[src/rtl/conv_pass_scheduler.sv]
// Layer sequencer for the convolution core: per (co, ci) pass it fetches NW weights,
// launches one datapath pass, waits for completion, then advances the channel indices.
module conv_pass_scheduler #(
  parameter  int unsigned KERNEL_SIZE = 3,
  parameter  int unsigned CI          = 3,
  parameter  int unsigned CO          = 8,
  localparam int unsigned NW          = KERNEL_SIZE * KERNEL_SIZE,
  localparam int unsigned CIW         = (CI > 1) ? $clog2(CI) : 1,
  localparam int unsigned COW         = (CO > 1) ? $clog2(CO) : 1
) (
  input  logic           clk,
  input  logic           rst_n,
  input  logic           start,
  input  logic           pass_done,
  output logic           busy,
  output logic           wgt_read,
  output logic [NW-1:0]  set_wgt,
  output logic           pass_start,
  output logic           first_ci,
  output logic           last_ci,
  output logic [CIW-1:0] ci_idx,
  output logic [COW-1:0] co_idx,
  output logic           done
);

  localparam int unsigned WW = (NW > 1) ? $clog2(NW) : 1;

  typedef enum logic [2:0] {
    S_IDLE  = 3'd0,
    S_LOAD  = 3'd1,
    S_ISSUE = 3'd2,
    S_WAIT  = 3'd3,
    S_NEXT  = 3'd4,
    S_DONE  = 3'd5
  } state_t;

  state_t         r_state, w_state_nxt;
  logic [WW-1:0]  r_wcnt, w_wcnt_nxt;
  logic [CIW-1:0] r_ci, w_ci_nxt;
  logic [COW-1:0] r_co, w_co_nxt;
  logic [NW-1:0]  r_set_wgt, w_set_wgt_nxt;
  logic           r_busy, r_wgt_read, r_pass_start, r_first_ci, r_last_ci, r_done;
  logic           w_busy_nxt;

  // Next state, counters and the values every output will take next cycle
  always_comb begin
    w_state_nxt   = r_state;
    w_wcnt_nxt    = r_wcnt;
    w_ci_nxt      = r_ci;
    w_co_nxt      = r_co;
    w_set_wgt_nxt = '0;
    unique case (r_state)
      S_IDLE: begin
        if (start) begin
          w_state_nxt = S_LOAD;
          w_wcnt_nxt  = '0;
          w_ci_nxt    = '0;
          w_co_nxt    = '0;
        end
      end
      S_LOAD: begin
        // First fetched word lands in the highest weight register
        w_set_wgt_nxt = NW'(1) << (WW'(NW - 1) - r_wcnt);
        if (r_wcnt == WW'(NW - 1)) begin
          w_state_nxt = S_ISSUE;
          w_wcnt_nxt  = '0;
        end else begin
          w_wcnt_nxt = r_wcnt + WW'(1);
        end
      end
      S_ISSUE: w_state_nxt = S_WAIT;
      S_WAIT: begin
        if (pass_done) w_state_nxt = S_NEXT;
      end
      S_NEXT: begin
        if (r_ci < CIW'(CI - 1)) begin
          w_ci_nxt    = r_ci + CIW'(1);
          w_state_nxt = S_LOAD;
        end else if (r_co < COW'(CO - 1)) begin
          w_ci_nxt    = '0;
          w_co_nxt    = r_co + COW'(1);
          w_state_nxt = S_LOAD;
        end else begin
          w_state_nxt = S_DONE;
        end
      end
      S_DONE:  w_state_nxt = S_IDLE;
      default: w_state_nxt = S_IDLE;
    endcase
    w_busy_nxt = (w_state_nxt != S_IDLE);
  end

  always_ff @(posedge clk or negedge rst_n) begin
    if (!rst_n) begin
      r_state      <= S_IDLE;
      r_wcnt       <= '0;
      r_ci         <= '0;
      r_co         <= '0;
      r_set_wgt    <= '0;
      r_busy       <= 1'b0;
      r_wgt_read   <= 1'b0;
      r_pass_start <= 1'b0;
      r_first_ci   <= 1'b0;
      r_last_ci    <= 1'b0;
      r_done       <= 1'b0;
    end else begin
      r_state      <= w_state_nxt;
      r_wcnt       <= w_wcnt_nxt;
      r_ci         <= w_ci_nxt;
      r_co         <= w_co_nxt;
      r_set_wgt    <= w_set_wgt_nxt;
      r_busy       <= w_busy_nxt;
      r_wgt_read   <= (w_state_nxt == S_LOAD);
      r_pass_start <= (w_state_nxt == S_ISSUE);
      r_first_ci   <= w_busy_nxt && (w_ci_nxt == '0);
      r_last_ci    <= w_busy_nxt && (w_ci_nxt == CIW'(CI - 1));
      r_done       <= (w_state_nxt == S_DONE);
    end
  end

  assign busy       = r_busy;
  assign wgt_read   = r_wgt_read;
  assign set_wgt    = r_set_wgt;
  assign pass_start = r_pass_start;
  assign first_ci   = r_first_ci;
  assign last_ci    = r_last_ci;
  assign ci_idx     = r_ci;
  assign co_idx     = r_co;
  assign done       = r_done;

endmodule

[config.mk]
export PLATFORM = ihp-sg13g2
export DESIGN_NAME = conv_pass_scheduler
export DESIGN_NICKNAME = d
export VERILOG_FILES = /design/src/rtl/conv_pass_scheduler.sv
export SDC_FILE = /design/constraint.sdc
export NUM_CORES = 1
export LEC_CHECK = 0
export BUFFER_PORTS_ARGS = -buffer_cell sg13g2_buf_2
export CAP_MARGIN = 20
export CORE_MARGIN = 20
export CORE_UTILIZATION = 40
export DETAILED_ROUTE_END_ITERATION = 6
export GPL_ROUTABILITY_DRIVEN = 1
export SLEW_MARGIN = 20
export SYNTH_ARGS = -nofsm -noshare
export SYNTH_HDL_FRONTEND = slang
export SYNTH_SLANG_ARGS = --single-unit
[constraint.sdc]
create_clock -name clk -period 1.7 [get_ports clk]
set_input_delay 0.34 -clock clk [delete_from_list [all_inputs] [get_ports clk]]
set_output_delay 0.34 -clock clk [all_outputs]
set_load 0.005 [all_outputs]
[ihp-sg13g2_excerpts/config.mk]
# Excerpt of ihp-sg13g2/config.mk
# A value set with ?= is a default, which the design's own settings replace.
export DONT_USE_CELLS += \
sg13g2_lgcp_1 \
sg13g2_sighold \
sg13g2_slgcp_1 \
sg13g2_dfrbp_2
export CORE_MARGIN ?= 17.5
export PLACE_DENSITY ?= 0.65
export MIN_ROUTING_LAYER    ?= Metal2
export MAX_ROUTING_LAYER    ?= Metal5
[ihp-sg13g2_excerpts/tech.lef]
# Excerpt of ihp-sg13g2/lef/sg13g2_tech.lef
LAYER Metal1
  TYPE ROUTING ;
  DIRECTION HORIZONTAL ;
  PITCH 0.42 ;
  WIDTH 0.16 ;
END Metal1
LAYER Metal2
  TYPE ROUTING ;
  DIRECTION VERTICAL ;
  PITCH 0.48 ;
  WIDTH 0.20 ;
END Metal2
LAYER Metal3
  TYPE ROUTING ;
  DIRECTION HORIZONTAL ;
  PITCH 0.42 ;
  WIDTH 0.20 ;
END Metal3
LAYER Metal4
  TYPE ROUTING ;
  DIRECTION VERTICAL ;
  PITCH 0.48 ;
  WIDTH 0.20 ;
END Metal4
LAYER Metal5
  TYPE ROUTING ;
  DIRECTION HORIZONTAL ;
  PITCH 0.42 ;
  WIDTH 0.20 ;
END Metal5
# Excerpt of ihp-sg13g2/lef/sg13g2_stdcell.lef
SITE CoreSite
  CLASS CORE ;
  SIZE 0.48 BY 3.78 ;
END CoreSite
[ihp-sg13g2_excerpts/setRC.tcl]
# Excerpt of ihp-sg13g2/setRC.tcl
# Resistance in kohm and capacitance in pF, per um of wire. Final timing uses extracted values instead.
set_layer_rc -layer Metal2 -resistance 2.53519E-03 -capacitance 1.69121E-04
set_layer_rc -layer Metal3 -resistance 1.54329E-03 -capacitance 1.82832E-04
set_layer_rc -layer Metal4 -resistance 6.31424E-04 -capacitance 1.66454E-04
set_layer_rc -layer Metal5 -resistance 6.84051E-04 -capacitance 8.57431E-05
set_wire_rc -signal -resistance 2.07259E-03 -capacitance 1.73072E-04
set_wire_rc -clock -resistance 2.48603E-03 -capacitance 1.44812E-04
[ihp-sg13g2_excerpts/cells.lib]
/* Excerpt of the cell library that the flow read, with its values unchanged. Cells: for some kinds
   of gate, the type with the most instances after synthesis of run 1. Some cells of the worst setup
   path after layout of run 1 are included. Delay tables are given for some arcs of that path. Where
   several tables fit an arc's edges, the slowest sets its delay; tables that set no delay on this
   path are left out. Everything else is left out. */
/* ihp-sg13g2/lib/sg13g2_stdcell_typ_1p20V_25C.lib */
library (sg13g2_stdcell_typ_1p20V_25C) {
  delay_model : table_lookup;
  capacitive_load_unit (1,pf);
  leakage_power_unit : "1pW";
  time_unit : "1ns";
  voltage_unit : "1V";
  nom_temperature : 25;
  nom_voltage : 1.2;
  operating_conditions (sg13g2_stdcell_typ_1p20V_25C) {
    process : 1;
    temperature : 25;
    voltage : 1.2;
  }
  lu_table_template (TIMING_DELAY_7x7ds1) {
    variable_1 : input_net_transition;
    variable_2 : total_output_net_capacitance;
  }
  cell (sg13g2_a21o_1) {
    area : 12.7008;
    pin (X) {
      direction : "output";
      function : "((A1*A2)+B1)";
      timing () {
        related_pin : "B1";
        timing_sense : positive_unate;
        timing_type : combinational;
        when : "(A1 * !A2)";
        cell_rise (TIMING_DELAY_7x7ds1) {
          index_1 ("0.0186, 0.0966, 0.174, 0.3294, 0.6408, 1.263, 2.5074");
          index_2 ("0.001, 0.0234, 0.039, 0.0648, 0.108, 0.18, 0.3");
          values ( \
            "0.0528939, 0.119182, 0.162454, 0.234033, 0.353477, 0.552233, 0.883901", \
            "0.0869486, 0.154797, 0.198204, 0.269648, 0.389098, 0.588219, 0.919637", \
            "0.1082, 0.178382, 0.221807, 0.293328, 0.412742, 0.611809, 0.94361", \
            "0.137853, 0.21279, 0.256154, 0.327663, 0.447181, 0.64617, 0.977618", \
            "0.178423, 0.263195, 0.306937, 0.377996, 0.497731, 0.696729, 1.02797", \
            "0.22932, 0.331993, 0.376173, 0.446838, 0.56613, 0.765371, 1.09687", \
            "0.294517, 0.42102, 0.470715, 0.5439, 0.663556, 0.86313, 1.19448" \
          );
        }
      }
    }
    pin (A1) {
      direction : "input";
      capacitance : 0.00271758;
    }
    pin (A2) {
      direction : "input";
      capacitance : 0.00280734;
    }
    pin (B1) {
      direction : "input";
      capacitance : 0.00263163;
    }
  }
  cell (sg13g2_dfrbpq_1) {
    area : 48.9888;
    cell_leakage_power : 510.516;
    pin (Q) {
      direction : "output";
      function : "IQ";
      timing () {
        related_pin : "CLK";
        timing_sense : non_unate;
        timing_type : rising_edge;
        cell_rise (TIMING_DELAY_7x7ds1) {
          index_1 ("0.0186, 0.0966, 0.174, 0.3294, 0.6408, 1.263, 2.5074");
          index_2 ("0.001, 0.0234, 0.039, 0.0648, 0.108, 0.18, 0.3");
          values ( \
            "0.156312, 0.221556, 0.264872, 0.336742, 0.456284, 0.655461, 0.98727", \
            "0.193883, 0.259702, 0.303134, 0.374646, 0.494267, 0.693571, 1.02603", \
            "0.219552, 0.28525, 0.328671, 0.400172, 0.519756, 0.718981, 1.05283", \
            "0.258003, 0.323679, 0.367198, 0.438686, 0.558207, 0.75734, 1.0894", \
            "0.313349, 0.378983, 0.422406, 0.494019, 0.613563, 0.812697, 1.14462", \
            "0.389671, 0.455303, 0.498808, 0.570266, 0.689911, 0.889149, 1.22102", \
            "0.492522, 0.55849, 0.601935, 0.673454, 0.793027, 0.992345, 1.32417" \
          );
        }
      }
    }
    pin (CLK) {
      direction : "input";
      capacitance : 0.00276968;
    }
    pin (D) {
      direction : "input";
      capacitance : 0.00141962;
    }
    pin (RESET_B) {
      direction : "input";
      capacitance : 0.00508666;
    }
    ff (IQ,IQN) {
      clear : "RESET_B'";
      clocked_on : "CLK";
      next_state : "D";
    }
  }
  cell (sg13g2_nor2_1) {
    area : 7.2576;
    cell_leakage_power : 82.9235;
    pin (Y) {
      direction : "output";
      function : "!(A+B)";
    }
    pin (A) {
      direction : "input";
      capacitance : 0.00304068;
    }
    pin (B) {
      direction : "input";
      capacitance : 0.00291906;
    }
  }
  cell (sg13g2_nor2_2) {
    area : 10.8864;
    pin (Y) {
      direction : "output";
      function : "!(A+B)";
      timing () {
        related_pin : "A";
        timing_sense : negative_unate;
        timing_type : combinational;
        cell_rise (TIMING_DELAY_7x7ds1) {
          index_1 ("0.0186, 0.0966, 0.174, 0.3294, 0.6408, 1.263, 2.5074");
          index_2 ("0.001, 0.0234, 0.039, 0.0648, 0.108, 0.18, 0.3");
          values ( \
            "0.0393946, 0.106203, 0.15156, 0.226241, 0.351065, 0.55913, 0.905332", \
            "0.0627281, 0.136898, 0.183051, 0.258155, 0.383367, 0.591488, 0.938075", \
            "0.0745904, 0.16073, 0.209575, 0.286174, 0.411712, 0.620061, 0.966714", \
            "0.0886413, 0.198483, 0.254663, 0.338018, 0.468399, 0.678387, 1.02547", \
            "0.103554, 0.253653, 0.325128, 0.424193, 0.570256, 0.792368, 1.14477", \
            "0.12346, 0.326083, 0.422011, 0.551189, 0.728166, 0.984079, 1.36435", \
            "0.151259, 0.4223, 0.551574, 0.725507, 0.961217, 1.27751, 1.72753" \
          );
        }
      }
    }
    pin (A) {
      direction : "input";
      capacitance : 0.00580332;
    }
    pin (B) {
      direction : "input";
      capacitance : 0.00560432;
    }
  }
  cell (sg13g2_o21ai_1) {
    area : 9.072;
    cell_leakage_power : 126.64;
    pin (Y) {
      direction : "output";
      function : "!((A1+A2)*B1)";
    }
    pin (A1) {
      direction : "input";
      capacitance : 0.00337155;
    }
    pin (A2) {
      direction : "input";
      capacitance : 0.0033406;
    }
    pin (B1) {
      direction : "input";
      capacitance : 0.00320963;
    }
  }
}
# Yosys cells after proc, flatten, opt, wreduce, memory -nomap -nowiden
# Cells that the tools add are included.
dict set report classes {
  n_addsub 4
  n_mul 0
  div_mod_pow 0
  n_lt_le_gt_ge 2
  eq_ne 12
  shift 1
  mux 18
  bitwise_logic 0
  n_reduce_logical 9
}
# operator n
set op_table {}
lappend op_table {{$mux W3} 8}
lappend op_table {{$pmux W3 S5} 1}
lappend op_table {{$eq A3 B2 Y1 const B} 3}
lappend op_table {{$mux W9} 1}
lappend op_table {{$shl A1 B4 Y9 const A} 1}
lappend op_table {{$mux W4} 2}
lappend op_table {{$pmux W4 S2} 1}
lappend op_table {{$eq A3 B1 Y1 const B} 2}
lappend op_table {{$eq A3 B3 Y1 const B} 2}
lappend op_table {{$mux W2} 3}
lappend op_table {{$ne A2 B2 Y1 const B} 3}
lappend op_table {{$pmux W3 S2} 1}
lappend op_table {{$add A4 B1 Y4 const B} 1}
lappend op_table {{$eq A4 B4 Y1 const B} 1}
lappend op_table {{$pmux W2 S2} 1}
lappend op_table {{$reduce_and A4 Y1} 1}
lappend op_table {{$reduce_bool A2 Y1} 2}
lappend op_table {{$sub A4 B4 Y4 const A} 1}
lappend op_table {{$add A3 B1 Y3 const B} 1}
lappend op_table {{$logic_not A3 Y1} 1}
lappend op_table {{$lt A3 B3 Y1 const B} 1}
lappend op_table {{$reduce_bool A3 Y1} 1}
lappend op_table {{$add A2 B1 Y2 const B} 1}
lappend op_table {{$eq A2 B2 Y1 const B} 1}
lappend op_table {{4 further kinds} 5}
dict set report totals {
  reg_bits 27
  latchBits 0
  ramBits 0
  mem_bits_ro 0
  out_inout_bits 20
  mem_count 0
}

# Depth between registers and ports, before layout
# Gate-level depths: netlist of run 1.
dict set report depth {
  depth_word 6
  depth_mapped 5
  mapped_depth_nobuf 4
}

# Worst setup path after synthesis of run 1
# Ideal clock, no wire load.
dict set report synth_timing {
  path_type {register to register}
  start {register r_state[0]}
  end {register r_wcnt[3]}
  setup_ps 117
  arrival_time_ps 730
  t_required_ps 1583
  slack_ps 853
  stages_incl_launch_ff 5
  n_path_buf 0
  cell_sequence {dfrbpq_1 > nor2b_2 > nand4_1 > nor2_2 > a21o_1}
}
dict set report synth_via {
  elab_chain_cells 3
}
# element line
set synth_lines {}
lappend synth_lines {{start, declared} 37} ;# state_t r_state, w_state_nxt;
lappend synth_lines {{start signal, assigned} 107} ;# r_state <= w_state_nxt;
lappend synth_lines {{$eq A3 B1 Y1 / $logic_not A3 Y1 (equally long branches)} 52} ;# unique case (r_state)
lappend synth_lines {{$reduce_bool A2 Y1 (no source line) / $ne A2 B2 Y1 (equally long branches)} --}
lappend synth_lines {{$reduce_and A2 Y1 (no source line)} --}
lappend synth_lines {{end signal, assigned} 108} ;# r_wcnt <= w_wcnt_nxt;
lappend synth_lines {{end, declared} 38} ;# logic [WW-1:0] r_wcnt, w_wcnt_nxt;
# Several ways; a longest one is shown, not always the timed one.
# A chain may end at the register's enable or synchronous reset.

# Final worst setup path of run 1
# Same ends and word-level chain as after synthesis.

# Use of the excerpt's cells after synthesis of run 1
# cell n total_area_um2
set synth_cell_usage {}
lappend synth_cell_usage {dfrbpq_1 26 1273.7}
lappend synth_cell_usage {o21ai_1 12 108.9}
lappend synth_cell_usage {nor2_1 12 87.1}
lappend synth_cell_usage {a21o_1 4 50.8}
lappend synth_cell_usage {nor2_2 2 21.8}
lappend synth_cell_usage {{types not in the excerpt (18)} 67 620.5}
lappend synth_cell_usage {{all cells} 123 2162.8}

# Slew, load and delay along the final worst setup path of run 1
# With extracted wires. A load is pins plus wire; the timer also models wire resistance, so a delay can differ from the table's value at that load.
dict set report layout_launch {
  path_type {register to register}
  launch_clock_arrival_ns 0.1929
}
# cell arc edges input_wire_delay_ns input_slew_ns fanout load_pF arc_delay_ns
set layout_path_arcs {}
lappend layout_path_arcs {dfrbpq_1 CLK->Q rise->rise 0.0000 0.0497 7 0.0301 0.2551}
lappend layout_path_arcs {nor2b_2 B_N->Y rise->rise 0.0003 0.1276 4 0.0142 0.1660}
lappend layout_path_arcs {nand4_1 D->Y rise->fall 0.0001 0.0845 4 0.0245 0.2938}
lappend layout_path_arcs {nor2_2 A->Y fall->rise 0.0004 0.2959 2 0.0102 0.1286}
lappend layout_path_arcs {a21o_1 B1->X rise->rise 0.0001 0.0887 1 0.0028 0.0888}
dict set report layout_path_end {
  arrival_time_ns 1.1262
  t_required_ns 1.7798
  slack_ns 0.6536
}

==> results of run 1 <==
-- worst reg2reg max path, stage by stage, from the launching register on --
cell and delay, ns:
dfrbpq_1 0.26, nor2b_2 0.17, nand4_1 0.29, nor2_2 0.13, a21o_1 0.09
-- layout by cell type (no fill, tap or decap), drive strengths merged --
| master | synthesis | routed |
|---|---|---|
| nand2b | 7 | 7 |
| o21ai | 12 | 12 |
| nand4 | 4 | 4 |
| and2 | 2 | 2 |
| dfrbpq | 26 | 26 |
| nor2b | 5 | 5 |
| and3 | 1 | 1 |
| or2 | 2 | 2 |
| inv | 5 | 7 |
| buf | 6 | 38 |
| a21oi | 9 | 9 |
| nand3 | 6 | 6 |
| nand3b | 1 | 1 |
| a21o | 4 | 4 |
| nand2 | 9 | 9 |
| a221oi | 1 | 1 |
| nor3 | 7 | 7 |
| nor4 | 2 | 2 |
| nor2 | 14 | 14 |
-- sequential cells by signal, summed over array words and instances (netlist names) --
| name | count |
|---|---|
| r_wcnt | 4 |
| r_state | 3 |
| busy | 1 |
| co_idx | 3 |
| ci_idx | 2 |
| done | 1 |
| last_ci | 1 |
| set_wgt | 8 |
| pass_start | 1 |
| first_ci | 1 |
| wgt_read | 1 |
-- layer usage --
metal   global-route usage [%]  vias up
Metal3                    6.53       22
Metal1                       -      509
Metal2                    10.2      410
Metal5                       0        -
Metal4                       0        0
-- logic make-up after synthesis --
logic type / Yosys count / share of synthesized area, %
flops: 26 / 58.9
simple gates: 60 / 24.6
compound gates: 26 / 11.8
buf+inv: 11 / 4.70
-- path summary, 6_finish.rpt --
path                            startpoint          to  slack [ns]
worst min register to register   co_idx[2]   co_idx[2]        0.32
min in group asynchronous            rst_n  set_wgt[7]        0.37
worst min-delay path             co_idx[2]   co_idx[2]        0.32
worst max-delay path            r_state[0]   r_wcnt[3]        0.65
max in group asynchronous            rst_n  r_state[1]        1.03
worst max register to register  r_state[0]   r_wcnt[3]        0.65
-- report_power, final --
part | switching, mW | internal (mW)
Clock | 0.125 | 0.112
Combinational | 0.307 | 0.234
Sequential | 0.0881 | 1.09
Total | 0.520 | 1.44
-- per-stage QoR --
| step | cells | setup slack [ns] |
|---|---|---|
| 4_1_cts | 157 | 0.662 |
| 5_1_grt | 157 | 0.552 |
| 3_3_place_gp | 150 | 0.704 |
| 6_report | 157 | 0.654 |
| 2_1_floorplan | 123 | 0.853 |
| 3_5_place_dp | 150 | 0.679 |
-- area by class of cell --
cell class                 instances  area share, %
multi-input combinational         86           32.1
timing repair buffer              33           11.5
sequential                        26           51.9
clock inverter                     2          0.444
inverter                           5           1.11
clock buffer                       5           2.96
==> impl_metrics.yaml, run 1 <==
drt:
  via_per_inst: 5.99
  highest_layer: "Metal4"
  drt_iter0_drc: 57
  metal2Wirelength_um: 1850
  wl_metal4_um: 82
  drc: 0
  route.metal3.wl_um: 1690
  wl_per_cell_um: 23.1
  via_count: 941
  dr.pass1.iters: 4
  ant_nets: 0
  routed_wirelength_um: 3630
global_routing:
  antenna_found_initial: 0
  grt_max_degree: 9
  overflow: 0
  grt_util_all_layers_pct: 4.06
  grt_pass1_vias: 952
  grt_pass1_wl_um: 5720
timing:
  hold_viol_final: 0
  worst_pin_slew_ns: 0.393
  finalSetupViolations: 0
  drv_slew: 0
  drv_fanout: 0
  relSlewSlack_pct: 84.3
  post-route-min-period_ns: 1.05
  tns_ns: 0
  rsz0062_at_grt: "no"
  fin_skew_ns: 0.00568
  fmax_ghz: 0.956
  fin_crit_sh_pct: 61.6
  whs_ns: 0.323
min_path:
  hold_class: "reg2reg"
  worstHoldPathCells: 2
placed_design:
  numPortBuffers: 23
  place.gp.congestion: 0.483
  dpl_cell_area_sq_um: 2370
  dp_hpwl_um: 2770
floorplanning:
  initial_core_util_pct: 43.6
  dieArea_sq_um: 12900
  io_pins: 24
  die_y_um: 114
  fp.dieW_um: 114
  fp-row-count: 18
  core_sq_um: 4960
  nWellTaps: 0
logic_synthesis:
  synth.top_cell.area_share_pct: 58.9
  yosysMostFrequentCell: "dfrbpq_1"
  ys_seq_area_share_pct: 58.9
  syn_nets: 127
  synth_common_cells: "dfrbpq_1 (26), nor2_1 (12), o21ai_1 (12)"
  yosys.area.top_type: "dfrbpq_1"
  syn_inst: 123
  synth_ff_type: "dfrbpq_1"
  ys_types: 23
  yosysWarningCount: 1
  ys_ff_latch: 26
  synthTopCellsByArea: "dfrbpq_1 (59%), o21ai_1 (5.0%), nor2_1 (4.0%)"
  syn-cell-area_sq_um: 2160
  syn_avg_cell_area_sq_um: 17.6
job:
  drv_cap: 0
cts:
  cts_tree: "built"
  cts_resized: 0
  cts_buffers: 5
  postCtsSetupRepairBufs: 0
  clkSinkCount: 26
  htreeDepth: 2
  cts_root_buffer: "buf_4"
  clk_pin_slew_worst_paths_ns: 0.05
  clk-insertion-delay-late_ns: 0.19
  clock_path_buffers: 2
  hold_buffers: 0
critical_path:
  cp_num_cells: 4
  cp_data_arrival_time_ns: 1.13
  crit_family: "simple AND/OR/NAND/NOR gates"
  cp_num_buf_inv: 0
  worst_r2r_path_depth: 4
  critPathCaptureType: "flop"
  required_ns: 1.78
  path_class: "reg2reg"
  cpPeakStageDelay_ns: 0.29
  cp_slowest_cell: "nand4_1"
  path_cells: "nor2b_2, nand4_1, nor2_2, a21o_1"
  startpoint_type: "flop"
  critPathMaxFanout: 7
pwr:
  ir_worst_vdd_mv: 4.52
  powerDensity_nw_per_um2: 797
  p_total_mw: 1.96
  total_leakage_power_nw: 167
cells_and_area:
  nets: 161
  multi_input_area_sq_um: 787
  fin_area_sq_um: 2450
  utilization_pct: 49.4
  drive_gt1_share_pct: 19.7
  register_area_sq_um: 1270
  syn2layout_area_growth_pct: 13.4
  fill_cells: 296
  diodes: 0
status:
  outcome: "completed"
(Power assumes the default switching activity.)
==> inputs of run 2 (changes only) <==
--- a/config.mk
+++ b/config.mk
@@ -5,6 +5,7 @@
 export SDC_FILE = /design/constraint.sdc
 export NUM_CORES = 1
 export LEC_CHECK = 0
+export ABC_AREA = 1
 export BUFFER_PORTS_ARGS = -buffer_cell sg13g2_buf_2
 export CAP_MARGIN = 20
 export CORE_MARGIN = 20
==> constraint.sdc (replaced) <==
create_clock -name clk -period 1 [get_ports clk]
set_input_delay 0.2 -clock clk [delete_from_list [all_inputs] [get_ports clk]]
set_output_delay 0.2 -clock clk [all_outputs]
set_load 0.005 [all_outputs]
==> impl_metrics.yaml, run 2 <==
status:
  outcome: "completed"
critical_path:
  path_cells: "nor2_2, nand3_1, buf_1, a21oi_1, nor2b_2, nor3_1"
  critPathCaptureType: "flop"
  worst_r2r_path_depth: 6
  startpoint_type: "flop"
  critPathMaxFanout: 3
  cp_slowest_cell: "dfrbpq_2"
  path_class: "reg2reg"
  cpPeakStageDelay_ns: 0.20
  cp_data_arrival_time_ns: 1.00
  required_ns: 1.07
pwr:
  ir_worst_vdd_mv: 8.33
  total_leakage_power_nw: 162
  powerDensity_nw_per_um2: 1300
floorplanning:
  nWellTaps: 0
  initial_core_util_pct: 41.8
  fp.dieW_um: 111
  fp-row-count: 18
  io_pins: 24
  core_sq_um: 4800
  die_y_um: 111
  dieArea_sq_um: 12300
timing:
  worst_pin_slew_ns: 0.171
  post-route-min-period_ns: 0.923
  relSlewSlack_pct: 93.2
  finalSetupViolations: 0
  fmax_ghz: 1.08
  whs_ns: 0.247
  drv_slew: 0
  rsz0062_at_grt: "no"
  drv_fanout: 0
  fin_crit_sh_pct: 92.3
  tns_ns: 0
  hold_viol_final: 0
  fin_skew_ns: 0.00407
logic_synthesis:
  synthTopCellsByArea: "dfrbpq_1 (63%), nand2_1 (8.7%), nor2_1 (5.1%)"
  ys_types: 18
  syn-cell-area_sq_um: 2010
  syn_nets: 120
  yosysMostFrequentCell: "dfrbpq_1"
  synth.top_cell.area_share_pct: 63.4
  synth_common_cells: "dfrbpq_1 (26), nand2_1 (24), nor2_1 (14)"
  synth_ff_type: "dfrbpq_1"
  yosysWarningCount: 1
  ys_seq_area_share_pct: 63.4
  syn_avg_cell_area_sq_um: 17.3
  ys_ff_latch: 26
  yosys.area.top_type: "dfrbpq_1"
  syn_inst: 116
cells_and_area:
  nets: 160
  drive_gt1_share_pct: 32.7
  fin_area_sq_um: 2400
  final_cell_mix: "buf_2 (26), nand2_1 (23), dfrbpq_1 (19)"
  syn2layout_area_growth_pct: 19.4
  utilization_pct: 50.0
  diodes: 0
  final_common_cell: "buf_2"
  largest_reg_flops: 8
placed_design:
  dpl_cell_area_sq_um: 2260
  place.gp.congestion: 0.496
  dp_hpwl_um: 2480
  numPortBuffers: 23
drt:
  dr.pass1.iters: 4
  wl_per_cell_um: 20.2
  drt_iter0_drc: 39
  ant_nets: 0
  via_per_inst: 5.45
  routed_wirelength_um: 3150
  via_count: 850
  drc: 0
global_routing:
  grt_pass1_vias: 844
  grt_max_degree: 9
  grt_pass1_wl_um: 5010
  overflow: 0
  use_metal4_pct: 0
  grt_util_all_layers_pct: 3.76
  grt_util_metal2_pct: 10.0
  grt.busiest_layer: "Metal2"
  gr-usage-metal3_pct: 5.60
  antenna_found_initial: 0
cts:
  clk_pin_slew_worst_paths_ns: 0.05
  clkSinkCount: 26
  htreeDepth: 2
  clk-insertion-delay-late_ns: 0.19
  clock_path_buffers: 2
  cts_tree: "built"
  cts_buffers: 5
  cts_root_buffer: "buf_4"
min_path:
  hold_class: "in2async"
job:
  drv_cap: 0
-- run 2: cell count changes in the layout (fill, tap and decap cells not counted), moves of 5 or more --
cell	delta
dfrbpq_2	+7
o21ai_1	-8
nand2_1	+14
nand2b_1	-5
inv_1	+8
dfrbpq_1	-7
-- run 2: path summary, 6_finish.rpt --
path	startpoint	slack (ns)	end
worst max-delay path	r_wcnt[1]	0.08	last_ci
worst min-delay path	rst_n	0.25	wgt_read
worst max register to register	r_wcnt[1]	0.08	last_ci
worst min register to register	r_wcnt[2]	0.29	set_wgt[7]
max in group asynchronous	rst_n	0.55	r_wcnt[3]
min in group clk	pass_done	0.28	r_state[0]
-- run 2: through the flow --
step | setup slack (ns) | std cells | power (mW)
final | 0.0771 | 156 | 3.12
after global routing | 0.0117 | 156 | 3.31
after CTS | 0.0497 | 152 | 3.10
after detailed placement | 0.0645 | 145 | 2.69
after global placement | 0.0879 | 145 | 2.68
after floorplan | 0.153 | 116 | 2.39
-- run 2: cell families (layout without fill, tap and decap cells) --
| family | after synthesis | in the layout | share of synthesized area [%] |
|---|---|---|---|
| XOR/XNOR | 1 | 1 | 0.723 |
| flip-flops | 26 | 26 | 63.4 |
| AO/OA/AOI/OAI | 12 | 12 | 5.42 |
| buffers and inverters | 16 | 56 | 4.97 |
| AND/OR/NAND/NOR | 61 | 61 | 25.5 |
-- run 2: per-layer routing --
metal,vias up,routed length (um)
Metal3,12,1370
Metal2,377,1750
Metal5,-,0
Metal4,0,26
Metal1,461,-
-- run 2: what timing repair did --
item                                    4_1_cts  5_1_grt
hold buffers                                  0        0
endpoints found under the setup margin        0        6
resized for setup                             0       10
setup buffers                                 0        4
-- run 2: power by group --
part           internal (mW)  switching (mW)  total (mW)
Sequential              1.84           0.121        1.96
Clock                  0.191           0.210       0.401
Combinational          0.328           0.430       0.758
Total                   2.36           0.761        3.12
-- run 2: worst max-delay path: cells and delay by family, from the launching register on --
kind,cells,cell delay (ns)
AOI/OAI and AO/OA,1,0.09
DFF,1,0.20
buffers and inverters,1,0.11
and+or+nand+nor,4,0.42
-- run 2: cell type report --
| type | count | area, sq um |
|---|---|---|
| flip-flops and latches | 26 | 1290 |
| clock buffers | 5 | 72.6 |
| fillers | 281 | 2400 |
| clock inverters | 2 | 10.9 |
| repair buffers | 34 | 294 |
| inverters | 15 | 92.5 |
| multi-input cells | 74 | 642 |
